===== src/rtl/cpu_pkg.sv =====
// Shared constants and types for the writeback register file and its dump engine.
package cpu_pkg;

  localparam int DATA_W = 16;
  localparam int ADDR_W = 3;
  localparam int NREG   = 2 ** ADDR_W;

  typedef enum logic {
    DUMP_IDLE,
    DUMP_RUN
  } dump_state_t;

endpackage


===== src/rtl/regfile_dump_ctrl.sv =====
// Dump sequencer: walks register indices 0..NREG-1 over a valid/ready handshake.
module regfile_dump_ctrl
  import cpu_pkg::*;
(
  input  logic              clk,
  input  logic              reset,
  input  logic              dump_req,
  input  logic              dump_ready,
  output logic              dump_valid,
  output logic              dump_busy,
  output logic [ADDR_W-1:0] dump_addr
);

  dump_state_t       state_reg;
  logic [ADDR_W-1:0] idx_reg;
  logic              valid_reg;
  logic              busy_reg;

  always_ff @(posedge clk) begin
    if (!reset) begin
      state_reg <= DUMP_IDLE;
      idx_reg   <= '0;
      valid_reg <= 1'b0;
      busy_reg  <= 1'b0;
    end else begin
      case (state_reg)
        DUMP_IDLE: begin
          if (dump_req) begin
            state_reg <= DUMP_RUN;
            idx_reg   <= '0;
            valid_reg <= 1'b1;
            busy_reg  <= 1'b1;
          end
        end
        DUMP_RUN: begin
          // A new request is not accepted until the last beat has gone out.
          if (dump_ready) begin
            if (idx_reg == ADDR_W'(NREG - 1)) begin
              state_reg <= DUMP_IDLE;
              idx_reg   <= '0;
              valid_reg <= 1'b0;
              busy_reg  <= 1'b0;
            end else begin
              idx_reg <= idx_reg + 1'b1;
            end
          end
        end
        default: begin
          state_reg <= DUMP_IDLE;
          idx_reg   <= '0;
          valid_reg <= 1'b0;
          busy_reg  <= 1'b0;
        end
      endcase
    end
  end

  assign dump_valid = valid_reg;
  assign dump_busy  = busy_reg;
  assign dump_addr  = idx_reg;

endmodule


===== src/rtl/writeback_regfile.sv =====
// Writeback result select, 8x16 register file with write-first bypass on the
// two decode read ports and on the debug dump stream.
module writeback_regfile
  import cpu_pkg::*;
(
  input  logic              clk,
  input  logic              reset,
  input  logic              MemToRegW,
  input  logic              RegWriteW,
  input  logic [ADDR_W-1:0] WriteRegW,
  input  logic [DATA_W-1:0] MemReadDataW,
  input  logic [DATA_W-1:0] alu_resultW,
  output logic [DATA_W-1:0] ResultW,
  input  logic [ADDR_W-1:0] ReadReg1D,
  input  logic [ADDR_W-1:0] ReadReg2D,
  output logic [DATA_W-1:0] ReadData1D,
  output logic [DATA_W-1:0] ReadData2D,
  input  logic              dump_req,
  output logic              dump_valid,
  input  logic              dump_ready,
  output logic [ADDR_W-1:0] dump_addr,
  output logic [DATA_W-1:0] dump_data,
  output logic              dump_busy
);

  localparam int NPORT = 3;

  // R0 has no storage; it is forced to zero in the read mux.
  logic [DATA_W-1:0] regs [1:NREG-1];
  logic [ADDR_W-1:0] rd_addr [NPORT];
  logic [ADDR_W-1:0] dump_idx;

  assign ResultW = MemToRegW ? MemReadDataW : alu_resultW;

  always_ff @(posedge clk) begin
    if (!reset) begin
      for (int i = 1; i < NREG; i++) begin
        regs[i] <= '0;
      end
    end else if (RegWriteW && (WriteRegW != '0)) begin
      regs[WriteRegW] <= ResultW;
    end
  end

  regfile_dump_ctrl u_dump_ctrl (
    .clk        (clk),
    .reset      (reset),
    .dump_req   (dump_req),
    .dump_ready (dump_ready),
    .dump_valid (dump_valid),
    .dump_busy  (dump_busy),
    .dump_addr  (dump_idx)
  );

  assign rd_addr[0] = ReadReg1D;
  assign rd_addr[1] = ReadReg2D;
  assign rd_addr[2] = dump_idx;

  genvar gi;
  generate
    for (gi = 0; gi < NPORT; gi++) begin : g_rd
      logic [DATA_W-1:0] data;
      always_comb begin
        data = '0;
        if (rd_addr[gi] == '0) begin
          data = '0;
        end else if (RegWriteW && (WriteRegW == rd_addr[gi])) begin
          data = ResultW;
        end else begin
          data = regs[rd_addr[gi]];
        end
      end
    end
  endgenerate

  assign ReadData1D = g_rd[0].data;
  assign ReadData2D = g_rd[1].data;
  assign dump_addr  = dump_idx;
  assign dump_data  = g_rd[2].data;

endmodule


===== config.mk =====
export PLATFORM = asap7
export DESIGN_NAME = writeback_regfile
export DESIGN_NICKNAME = d
export VERILOG_FILES = /design/src/rtl/cpu_pkg.sv /design/src/rtl/regfile_dump_ctrl.sv /design/src/rtl/writeback_regfile.sv
export SDC_FILE = /design/constraint.sdc
export NUM_CORES = 1
export LEC_CHECK = 0
export BUFFER_PORTS_ARGS = -buffer_cell BUFx2_ASAP7_75t_R
export CAP_MARGIN = 30
export CORE_MARGIN = 1
export CORE_UTILIZATION = 40
export CORNER = BC
export DETAILED_ROUTE_END_ITERATION = 16
export GPL_TIMING_DRIVEN = 0
export PLACE_DENSITY_LB_ADDON = 0.3
export SLEW_MARGIN = 20
export SYNTH_ARGS = -nofsm -noshare
export SYNTH_HDL_FRONTEND = slang
export SYNTH_SLANG_ARGS = --single-unit

===== constraint.sdc =====
# times in ps, capacitances in fF
create_clock -name clk -period 960 [get_ports clk]
set_clock_uncertainty 5 [all_clocks]
set_input_delay 288 -clock clk [delete_from_list [all_inputs] [get_ports clk]]
set_output_delay 288 -clock clk [all_outputs]
set_load 1 [all_outputs]

After elaboration in Yosys (flattened, before gate mapping). Memory sizes are Yosys's and may differ from the RTL's. A register that Yosys moved wholly into a read port is not among the register bits. Index checks and enable logic that the tools add are counted.

Mux-type cells: 28. Bitwise logic cells: 1. Magnitude comparators: 0. Shift operators: 0. Equality and inequality tests: 7. Reductions and logical operators: 11. Multiply operators: 0. $add $sub $neg: 1. Divide/modulo/power cells: 0.

Operator list (number): two-way mux 16 bit (8); two-way mux 3 bit (6); OR reduction 16 bit (1); two-way mux 1 bit (11); equality test 3 bit (3); logical NOT 3 bit (3); != test 2 bit, second input constant (3); case mux 3 bit (2 select lines) (1); logical AND 1 bit (4); case mux 1 bit (2 select lines) (2); adder 3 x 1 -> 3 bit, second input constant (1); equality test 3 bit, second input constant (1); AND reduction 3 bit (1); nonzero test 3 bit (1); AND reduction 2 bit (1); NOT 1 bit (1).

Output and inout port bits: 69. Memories kept: 1. ROM bits: 0. Latch bits: 0. Logic and storage cells: 52. Input bits: 47. Flip-flop bits (word level): 5. Bits in writable memories: 112.

Memory list: regs (depth 7, width 16, read ports 3, clocked after memory_dff 1, wr ports 7, RTL line writeback_regfile.sv:29) `logic [DATA_W-1:0] regs [1:NREG-1];`.

Logic depth before layout (Yosys ltp). Gate-level depths: netlist of run 1.

Word-level depth: 7. Gate-level depth with buffers: 7. Mapped depth without buffers: 4.

By module. A second synthesis of run 1 with hierarchy kept.

Cell total of the unflattened synthesis: 1184. Area total of the unflattened synthesis: 128.741 um2.

Modules (own cells, without submodules): writeback_regfile (area each 125.126 um2, seq. area each 32.659 um2, cells an instance 1155, instances 1); regfile_dump_ctrl (area each 3.616 um2, seq. area each 1.458 um2, cells an instance 29, instances 1).

Least setup slack after synthesis of run 1. No wires, ideal clock.

Path type: input to output. Start: input WriteRegW[2]. End: output dump_data[10]. Slack: 251.4 ps. Arrival: 415.6 ps. Data required time: 667.0 ps. Path buffers: 3. Stages: 7. Cells stage by stage: BUFx4f XOR2x1 AND4x1 BUFx6f NOR2x2 BUFx6f AO31x2.

Word-level cells in the longest chain between the ends: 4.

RTL lines: from (decl) (RTL line writeback_regfile.sv:10) `input logic [ADDR_W-1:0] WriteRegW,`; equality test 3 bit (RTL line writeback_regfile.sv:67) `end else if (RegWriteW && (WriteRegW == rd_addr[gi])) begin`; logical AND 1 bit (RTL line writeback_regfile.sv:67); two-way mux 16 bit (RTL line writeback_regfile.sv:67); two-way mux 16 bit (RTL line writeback_regfile.sv:65) `if (rd_addr[gi] == '0) begin`; to (decl) (RTL line writeback_regfile.sv:22) `output logic [DATA_W-1:0] dump_data,`.

No other way between the ends.

Worst setup path after layout of run 1.
Start: input ReadReg1D[0]. End: output ReadData1D[4].

Word-level cells in the longest chain between the ends: 4. Elaborated cells on any way between the ends: 6. Those cells by class: eq/ne (1); mux (2); reduce/logical (2); memory (1).

RTL lines: from (decl) (RTL line writeback_regfile.sv:14) `input logic [ADDR_W-1:0] ReadReg1D,`; branches (longest 3 deep; another with memory read (7 x 16 bit)); two-way mux 16 bit (*) (RTL line writeback_regfile.sv:65); to (decl) (RTL line writeback_regfile.sv:16) `output logic [DATA_W-1:0] ReadData1D,`.

Mark *: on every way between the ends.

==> flow_metrics.py, run 1 <==
metrics = {
    "die": {
        "die_x_um": 20.3,
        "core_sq_um": 330,
        "die_area_sq_um": 413,
        "rows": 67,
        "initial_core_util_pct": 40.7,
        "ios": 116,
        "die_h_um": 20.3,
    },
    "place": {
        "io_buffers": 113,
        "dp_hpwl_mm": 3.20,
        "place_congestion": 0.640,
    },
    "global_route": {
        "use_m2_pct": 26.4,
        "use_m4_pct": 3.21,
        "grt_pass1_wl_mm": 6.05,
        "grt_busiest_layer": "M3",
        "grt_pass1_vias": 10306,
        "grt_max_degree": 17,
        "overflow": 0,
        "grt_usage_pct": 12.2,
        "m3_usage_pct": 26.6,
    },
    "sta": {
        "hold_viol": 0,
        "tightestPinTransition_ps": 64.3,
        "period_needed_ps": 762,
        "fin_crit_sh_pct": 79.4,
        "tns_ps": 0,
        "max_freq_ghz": 1.31,
        "rsz0062_at_grt": "no",
        "relSlewSlack_pct": 79.9,
        "slew_violations": 0,
        "whs_ps": 41.3,
        "setup_violations": 0,
    },
    "final_layout": {
        "top_register": "regs",
        "final-seq-area_sq_um": 35.0,
        "multiInputGateArea_sq_um": 83.8,
        "drive_above_1_share_pct": 33.7,
        "fill_cells": 1731,
        "area_growth_pct": 13.5,
        "final_nets": 1343,
        "diodes": 0,
        "largest_reg_flops": 112,
    },
    "synth": {
        "avgSynthCellArea_sq_um": 0.115,
        "synth.distinct_cells": 28,
        "ys.flop_type": "DFFHQNx1",
        "syn-cell-area_sq_um": 134,
        "synthCells": 1164,
        "yosysWarnings": 2,
        "yosysSeqAreaShare_pct": 26.1,
        "synth.net_count": 1211,
        "synth_compound_area_share_pct": 36.9,
        "synth-xor-area-share_pct": 1.38,
        "async_flop_share_pct": 0,
        "synth-simple-area-share_pct": 24.1,
        "synth_fa_ha_area_share_pct": 0,
        "ys_ff_latch": 120,
        "synth_comb_area_leader": "compound AO/OA/AOI/OAI gates",
    },
    "clock_network": {
        "cts.repair.resized": 0,
        "clock-sinks": 120,
        "ctsHoldBuffers": 0,
        "tritoncts": "built",
        "cts_root_buf": "BUFx4",
        "postCtsSetupBuffers": 0,
        "worstSkewPairLatency_ps": 64,
        "cts_buffer_depth": 2,
        "cts_buffers": 17,
        "clk_pin_slew_ps": 10,
        "h-tree-depth": 4,
    },
    "power_and_ir_drop": {
        "vdd_drop_max_uv": 1220,
        "p_leak_uw": 0.105,
        "p_per_area_nw_per_um2": 3770,
    },
    "critical_path": {
        "regToRegEndpoint": "u_dump_ctrl.dump_addr[2]",
        "cp-start-kind": "primary input",
        "path_class": "primary input to primary output",
        "r2r-start": "u_dump_ctrl.dump_addr[1]",
        "cp.arrival_ps": 469,
        "critical_path.startpoint": "ReadReg1D[0]",
        "end_kind": "primary output",
        "path_max_fanout": 10,
        "worst_r2r_path_depth": 4,
        "cp.required_ps": 667,
        "crit_path_end": "ReadData1D[4]",
        "ff2ff_setup_slack_ps": 801,
    },
    "drt": {
        "drtIter0Drc": 285,
        "viasPerCell": 8.07,
        "dr.pass1.iters": 4,
        "wire_per_inst_um": 2.91,
        "drc": 0,
        "drt.antenna.violating_nets": 0,
        "vias": 11644,
        "wl_mm": 4.20,
    },
    "worst_hold_path": {
        "hp-start": "u_dump_ctrl.dump_busy",
        "hold_path_class": "register to register",
    },
    "status": {
        "status": "finished clean",
    },
    "run": {
        "drv_cap": 0,
    },
}
critical path, stage by stage:
cell and delay [ps]:
BUFx2 12, BUFx2 22, INVx1 11, AND2x2 28
BUFx2 39, AOI22x1 26, AO31x2 19, BUFx2 13
cell usage in the layout (no fill, tap or decap):
master,instances
AND2x2,122
AND3x1,168
AND4x1,5
AO21x1,271
AO221x1,48
AO31x2,48
AOI21x1,1
AOI22x1,48
BUFx10,16
BUFx12,5
BUFx12f,2
BUFx2,197
BUFx24,2
BUFx3,20
BUFx4,1
BUFx4f,3
BUFx6f,9
DFFHQNx1,120
INVx1,132
INVx2,1
INVx3,2
NAND2x1,9
NAND3x1,1
NOR2x1,48
NOR2x2,3
OA211x2,1
OA21x2,4
OR3x1,5
OR4x1,5
XNOR2x1,3
XNOR2x2,4
XOR2x1,3
XOR2x2,1
cells by family (layout without fill, tap and decap cells):
| kind of cell | Yosys count | count (layout) |
|---|---|---|
| AOI/OAI and AO/OA | 421 | 421 |
| and+or+nand+nor | 366 | 366 |
| buffers and inverters | 246 | 390 |
| DFF | 120 | 120 |
| xor gates and xnor gates | 11 | 11 |
area by class of cell:
cell class / instances / area share (%)
buffer: 113 / 6.31
multi-input combinational: 798 / 55.0
timing repair buffer: 113 / 5.41
tap: 134 / 2.56
clock inverter: 2 / 0.0957
sequential: 120 / 23.0
inverter: 133 / 3.83
clock buffer: 29 / 3.85
where the power goes:
part,switching [uW],internal (uW),total (uW)
registers,4.16,195,199
clock network,84.3,171,255
logic,63.8,55.6,120
total,152,422,574
stage by stage:
step	area, sq um	util [%]	worst slack [ps]	cells	power [uW]
5_1_grt	152	46.2	195	1442	584
6_report	152	46.2	198	1442	574
2_1_floorplan	134	-	251	1164	294
4_1_cts	152	46.2	204	1442	573
3_5_place_dp	146	44.3	206	1411	323
3_3_place_gp	146	44.3	204	1411	323
layer usage:
metal,wire [um],vias to the layer above
M1,-,4317
M2,1420,6291
M3,2170,912
M4,514,121
M5,97,3
M6,0,0
M7,0,-
Yosys cell counts (2+ instances only):
cell        n  area (sq um)
DFFHQNx1  120          35.0
OR3x1       5         0.437
BUFx6f      9          1.31
XNOR2x1     3         0.525
BUFx2      81          5.90
OA21x2      4         0.408
NOR2x2      3         0.437
XNOR2x2     4         0.642
XOR2x1      3         0.525
AO21x1    271          23.7
INVx1     132          5.77
NOR2x1     48          4.20
AO31x2     48          11.2
AND2x2    122          10.7
BUFx12f     2         0.525
NAND2x1     9         0.787
AND4x1      5         0.510
BUFx3      20          1.75
AO221x1    48          7.00
OR4x1       5         0.510
AOI22x1    48          7.00
AND3x1    168          14.7
worst min path at each step:
stage / end / depth (start not counted)
final: u_dump_ctrl.dump_busy / 2
after global routing: u_dump_ctrl.dump_busy / 2
after CTS: u_dump_ctrl.dump_busy / 2
after detailed placement: u_dump_ctrl.dump_busy / 2
after global placement: u_dump_ctrl.dump_busy / 2
after floorplan: u_dump_ctrl.dump_busy / 2
Note: power is estimated with default switching activity, not from simulation.
==> inputs of run 2 (changes only) <==
--- a/config.mk
+++ b/config.mk
@@ -5,6 +5,7 @@
 export SDC_FILE = /design/constraint.sdc
 export NUM_CORES = 1
 export LEC_CHECK = 0
+export ABC_AREA = 1
 export BUFFER_PORTS_ARGS = -buffer_cell BUFx2_ASAP7_75t_R
 export CAP_MARGIN = 30
 export CORE_MARGIN = 1
==> constraint.sdc (replaced) <==
# times in ps, capacitances in fF
create_clock -name clk -period 660 [get_ports clk]
set_clock_uncertainty 5 [all_clocks]
set_input_delay 198 -clock clk [delete_from_list [all_inputs] [get_ports clk]]
set_output_delay 198 -clock clk [all_outputs]
set_load 1 [all_outputs]
==> run 2 against run 1 <==
Net effect:
- non-clock buffer count decreased by 28
- global-route usage increased by 0.63 points
- cell area increased by 6.6%
- first-iteration DRC count decreased by 52%
- die area increased by 7.3%
- register-to-register slack got worse by 290 ps
- power increased by 48%
- sequential cell count unchanged
- cell count increased by 2.8%
- sequential power increased by 48%
- critical endpoint is now ReadData1D[14]
- largest cell class unchanged
==> flow_metrics.py, run 2 <==
metrics = {
    "status": {
        "status": "finished clean",
    },
    "drt": {
        "vias": 12083,
        "drc": 0,
        "wl_mm": 4.68,
        "drtIter0Drc": 138,
        "dr.pass1.iters": 4,
        "drt.antenna.violating_nets": 0,
        "viasPerCell": 8.15,
        "wire_per_inst_um": 3.16,
    },
    "sta": {
        "max_freq_ghz": 1.71,
        "period_needed_ps": 586,
        "relSlewSlack_pct": 77.5,
        "setup_violations": 0,
        "hold_viol": 0,
        "tightestPinTransition_ps": 71.9,
        "fin_crit_sh_pct": 88.8,
        "slew_violations": 0,
        "tns_ps": 0,
        "rsz0062_at_grt": "no",
    },
    "critical_path": {
        "path_class": "primary input to primary output",
        "path_common_cell": "BUFx2",
        "slowest_delay_ps": 31,
        "cp.required_ps": 457,
        "cp.arrival_ps": 383,
        "cp-start-kind": "primary input",
        "path_max_fanout": 10,
        "crit_chain": "BUFx2 -> BUFx6f -> NOR2x2 -> AND2x4 -> INVx2 -> BUFx3 -> OAI21x1 -> AOI21x1 -> BUFx2",
        "end_kind": "primary output",
        "slowest_stage": "AND2x4",
    },
    "clock_network": {
        "clock-sinks": 120,
        "postCtsSetupBuffers": 0,
        "tritoncts": "built",
        "ctsHoldBuffers": 0,
        "cts.repair.resized": 0,
        "h-tree-depth": 4,
        "cts_root_buf": "BUFx4",
        "cts_buffers": 17,
        "cts_buffer_depth": 2,
        "clk_pin_slew_ps": 11,
        "worstSkewPairLatency_ps": 66,
    },
    "final_layout": {
        "fin_util_pct": 45.2,
        "top_register": "regs",
        "final_cell_area_sq_um": 162,
        "final_common_cell": "AOI21x1",
        "mostFrequentLayoutCells": "AOI21x1 (203), NAND2x1 (178), BUFx2 (161), OAI21x1 (157), NOR2x1 (128)",
        "final_nets": 1377,
        "area_growth_pct": 11.9,
        "drive_above_1_share_pct": 24.6,
        "diodes": 0,
        "largest_reg_flops": 112,
    },
    "die": {
        "die_h_um": 21.0,
        "die_area_sq_um": 443,
        "rows": 70,
        "die_x_um": 21.0,
        "core_sq_um": 359,
        "initial_core_util_pct": 40.4,
        "ios": 116,
    },
    "global_route": {
        "grt_usage_pct": 12.8,
        "grt_pass1_wl_mm": 6.66,
        "grt_pass1_vias": 10638,
        "grt_max_degree": 17,
        "overflow": 0,
    },
    "power_and_ir_drop": {
        "switching_power_uw": 273,
        "p_clk_share_pct": 40.7,
        "vdd_drop_max_uv": 1880,
        "p_leak_uw": 0.0958,
        "swShare_pct": 32.0,
        "p_per_area_nw_per_um2": 5240,
        "intPower_uw": 578,
        "p_comb_share_pct": 24.7,
        "seqPwrFrac_pct": 34.6,
    },
    "place": {
        "dpl-instance-area_sq_um": 157,
        "io_buffers": 104,
        "dp_hpwl_mm": 3.58,
        "place_congestion": 0.639,
    },
    "synth": {
        "synth.distinct_cells": 29,
        "ys_ff_latch": 120,
        "avgSynthCellArea_sq_um": 0.120,
        "synth_top_area_share_pct": 24.1,
        "yosysSeqAreaShare_pct": 24.1,
        "synth_common_cells": "AOI21x1 (203), NAND2x1 (178), OAI21x1 (157)",
        "ys.flop_type": "DFFHQNx1",
        "synth_area_leaders": "DFFHQNx1 (24%), AOI21x1 (16%), OAI21x1 (13%)",
        "yosys.area.top_type": "DFFHQNx1",
        "yosysWarnings": 2,
        "synth.net_count": 1254,
        "syn-cell-area_sq_um": 145,
        "async_flop_share_pct": 0,
        "synth.most_common_cell": "AOI21x1",
        "synthCells": 1207,
    },
    "run": {
        "drv_cap": 0,
    },
    "worst_hold_path": {
        "hold_path_class": "register to register",
    },
}
## run 2: power by group through the flow
stage	Combinational, uW	Sequential, uW	Clock (uW)
2_1_floorplan	160	301	0
3_3_place_gp	207	303	0
3_5_place_dp	208	303	0
4_1_cts	208	294	347
5_1_grt	216	295	356
6_report	210	294	347
## run 2: cell type report
| class | count | area, sq um |
|---|---|---|
| fill | 1874 | 197 |
| multi-input combinational | 880 | 95.9 |
| sequential | 120 | 35.0 |
| inverter | 113 | 5.19 |
| clock buffer | 29 | 5.38 |
| timing repair buffer | 104 | 7.58 |
| buffer | 94 | 9.10 |
| tap | 140 | 4.08 |
| clock inverter | 3 | 0.219 |
## run 2: final timing paths
check | from | end | slack [ps] | cells after the start
worst max-delay path | ReadReg1D[0] | ReadData1D[14] | 74 | 9
worst min register to register | u_dump_ctrl.dump_busy | u_dump_ctrl.dump_busy | 32 | 1
worst min-delay path | u_dump_ctrl.dump_busy | u_dump_ctrl.dump_busy | 32 | 1
worst max register to register | u_dump_ctrl.dump_addr[0] | register | 515 | 5
## run 2: cell families after synthesis
| group | count (synthesis) | share of synthesized area, % |
|---|---|---|
| compound gates | 538 | 44.2 |
| xor+xnor | 6 | 0.663 |
| buf+inv | 207 | 9.84 |
| flops | 120 | 24.1 |
| simple gates | 336 | 21.2 |
## run 2: critical path: cells and delay by family
family          cells  cell delay [ps]
compound gates      2               29
buf+inv             5               87
simple gates        2               60
## run 2: metrics by stage
| stage | total power, uW | hold WS, ps | std cells | setup slack, ps |
|---|---|---|---|---|
| floorplan | 462 | 30.3 | 1207 | 136 |
| global placement | 509 | 31.2 | 1451 | 78.7 |
| detailed placement | 510 | 31.9 | 1451 | 78.0 |
| CTS | 850 | 32.2 | 1483 | 77.8 |
| global route | 866 | 34.2 | 1483 | 69.1 |
| finish | 851 | 32.2 | 1483 | 73.8 |
## run 2: metal layers
| layer | vias up | wire length (um) | track usage (%) |
|---|---|---|---|
| M3 | 929 | 2290 | 26.6 |
| M5 | 5 | 138 | 3.02 |
| M6 | 2 | 2 | 0.0431 |
| M2 | 6703 | 1640 | 28.7 |
| M7 | - | 5 | 0.129 |
| M1 | 4313 | - | - |
| M4 | 131 | 609 | 3.60 |
==> inputs of run 3 (changes only) <==
--- a/config.mk
+++ b/config.mk
@@ -17,4 +17,6 @@
 export SLEW_MARGIN = 20
 export SYNTH_ARGS = -nofsm -noshare
 export SYNTH_HDL_FRONTEND = slang
+export SYNTH_HIERARCHICAL = 1
+export SYNTH_MINIMUM_KEEP_SIZE = 0
 export SYNTH_SLANG_ARGS = --single-unit
==> run 3 against run 2 <==
Net effect:
- critical path type unchanged
- worst setup slack got worse by 0.77 ps
- cell area increased by 0.64%
- sequential power decreased by 3%
- wire length is 7.1% lower
- largest cell class unchanged
- critical path depth is 1 higher
- combinational power down 16%
- global-route usage shrank 0.80 points
- maximum frequency down 0.13%
- die area barely moved
- synthesized area is 0.10% lower
==> flow_metrics.py, run 3 <==
metrics = {
    "final_layout": {
        "final_common_cell": "NOR2x1",
        "diodes": 0,
        "final_cell_area_sq_um": 163,
        "largest_reg_flops": 112,
        "final_cells": 1512,
        "top_register": "regs",
        "mostFrequentLayoutCells": "NOR2x1 (202), AOI21x1 (192), OAI21x1 (181), BUFx2 (157), NAND2x1 (144)",
        "final_nets": 1406,
        "area_growth_pct": 12.7,
        "drive_above_1_share_pct": 21.1,
    },
    "global_route": {
        "grt_pass1_vias": 10493,
        "overflow": 0,
        "grt_pass1_wl_mm": 6.35,
        "grt_max_degree": 17,
        "grt_usage_pct": 12.0,
    },
    "synth": {
        "ys_ff_latch": 117,
        "synth.distinct_cells": 28,
        "synth_common_cells": "NOR2x1 (202), AOI21x1 (192), OAI21x1 (181)",
        "yosysSeqAreaShare_pct": 23.5,
        "syn-cell-area_sq_um": 145,
        "synth.net_count": 1280,
        "synth_top_area_share_pct": 23.5,
        "synthCells": 1233,
        "yosys.area.top_type": "DFFHQNx1",
        "synth_area_leaders": "DFFHQNx1 (24%), AOI21x1 (15%), OAI21x1 (15%)",
        "synth.most_common_cell": "NOR2x1",
        "async_flop_share_pct": 0,
        "yosysWarnings": 34,
        "avgSynthCellArea_sq_um": 0.118,
        "ys.flop_type": "DFFHQNx1",
    },
    "die": {
        "ios": 116,
        "die_area_sq_um": 443,
        "core_sq_um": 359,
        "die_h_um": 21.0,
        "die_x_um": 21.0,
        "initial_core_util_pct": 40.4,
        "rows": 70,
    },
    "worst_hold_path": {
        "hp-start": "regs[2][7]",
        "hold_path_depth": 1,
        "hold_end": "regs[2][7]",
        "hold_path_class": "register to register",
    },
    "drt": {
        "wire_per_inst_um": 2.88,
        "viasPerCell": 7.81,
        "vias": 11807,
        "drc": 0,
        "drt.antenna.violating_nets": 0,
        "dr.pass1.iters": 4,
        "wl_mm": 4.35,
        "drtIter0Drc": 156,
    },
    "sta": {
        "setup_violations": 0,
        "max_freq_ghz": 1.70,
        "finalWorstSetupSlack_ps": 73.1,
        "slew_violations": 0,
        "period_needed_ps": 587,
        "tightestPinTransition_ps": 70.7,
        "fin_crit_sh_pct": 88.9,
        "relSlewSlack_pct": 77.9,
        "tns_ps": 0,
        "rsz0062_at_grt": "no",
        "hold_viol": 0,
    },
    "clock_network": {
        "clk_pin_slew_ps": 11,
        "cts_root_buf": "BUFx4",
        "h-tree-depth": 4,
        "postCtsSetupBuffers": 0,
        "worstSkewPairLatency_ps": 64,
        "cts_buffer_depth": 2,
        "clock-sinks": 117,
        "cts.repair.resized": 0,
        "cts_buffers": 17,
        "tritoncts": "built",
        "ctsHoldBuffers": 0,
    },
    "power_and_ir_drop": {
        "p_per_area_nw_per_um2": 5260,
        "vdd_drop_max_uv": 2080,
        "p_leak_uw": 0.0977,
        "power_uw": 860,
    },
    "critical_path": {
        "cp.arrival_ps": 384,
        "end_kind": "primary output",
        "cp_num_buf_inv": 5,
        "slowest_delay_ps": 30,
        "crit_chain": "BUFx2 -> INVx1 -> OAI21x1 -> NOR2x1 -> NAND2x2 -> INVx5 -> BUFx6f -> NAND2x1 -> AOI21x1 -> BUFx2",
        "cp.required_ps": 457,
        "r2r-start": "u_dump_ctrl/dump_addr[0]",
        "path_max_fanout": 10,
        "path_common_cell": "BUFx2",
        "path_class": "primary input to primary output",
        "worst_r2r_path_depth": 4,
        "slowest_stage": "NAND2x2",
        "crit_family": "buffers and inverters",
        "ff2ff_setup_slack_ps": 537,
        "regToRegEndpoint": "u_dump_ctrl/dump_busy",
        "cp-start-kind": "primary input",
    },
    "place": {
        "dp_hpwl_mm": 3.47,
        "dpl-instance-area_sq_um": 157,
        "dp.cells": 1480,
        "post-place-ws_ps": 75.8,
        "io_buffers": 107,
        "place_congestion": 0.620,
    },
    "run": {
        "drv_cap": 0,
    },
    "status": {
        "status": "finished clean",
    },
}
==> run 3: kinds of logic after synthesis <==
group | synth area share [%]
buffers and inverters | 9.69
and+or+nand+nor | 23.5
AOI/OAI and AO/OA | 42.6
xor gates and xnor gates | 0.694
DFF | 23.5
==> run 3: area by class of cell <==
type	instances	area (sq um)
repair buffers	107	7.80
flip-flops and latches	117	34.1
plain buffers	92	8.35
well taps	140	4.08
inverters	121	5.70
clock inverters	6	0.467
clock buffers	26	6.09
multi-input cells	903	96.8
fillers	1925	196
==> run 3: layer usage <==
metal | share of wire [%] | GRT usage (%) | wire length [um] | vias to the layer above
M7 | 0 | 0 | 0 | -
M6 | 0 | 0 | 0 | 0
M5 | 2.5 | 2.16 | 108 | 2
M4 | 9.4 | 2.68 | 409 | 128
M3 | 51 | 25.6 | 2210 | 796
M2 | 37 | 27.4 | 1630 | 6526
M1 | - | - | - | 4355
==> run 3: power by group <==
| part | switching (uW) | leakage [uW] | total [uW] | internal, uW |
|---|---|---|---|---|
| sequential | 9.98 | 0.0193 | 286 | 277 |
| combinational | 121 | 0.0722 | 177 | 56.2 |
| clock | 129 | 0.00626 | 397 | 268 |
| total | 259 | 0.0977 | 860 | 601 |
==> run 3: how the worst max path moves through the flow <==
stage,startpoint,to,slack (ps),cells past startpoint
5_1_grt,ReadReg2D[0],ReadData2D[9],65,10
3_3_place_gp,ReadReg2D[0],ReadData2D[4],76,10
4_1_cts,ReadReg2D[0],ReadData2D[6],76,10
3_5_place_dp,ReadReg2D[0],ReadData2D[6],76,10
6_report,ReadReg2D[0],ReadData2D[9],73,10
2_1_floorplan,ReadReg2D[1],ReadData2D[10],131,8
==> run 3: per-stage QoR <==
| stage | hold WS (ps) | utilization (%) |
|---|---|---|
| detailed placement | 29.6 | 43.7 |
| floorplan | 28.4 | - |
| global placement | 29.1 | 43.7 |
| global route | 30.8 | 45.5 |
| CTS | 29.8 | 45.5 |
| finish | 29.7 | 45.5 |
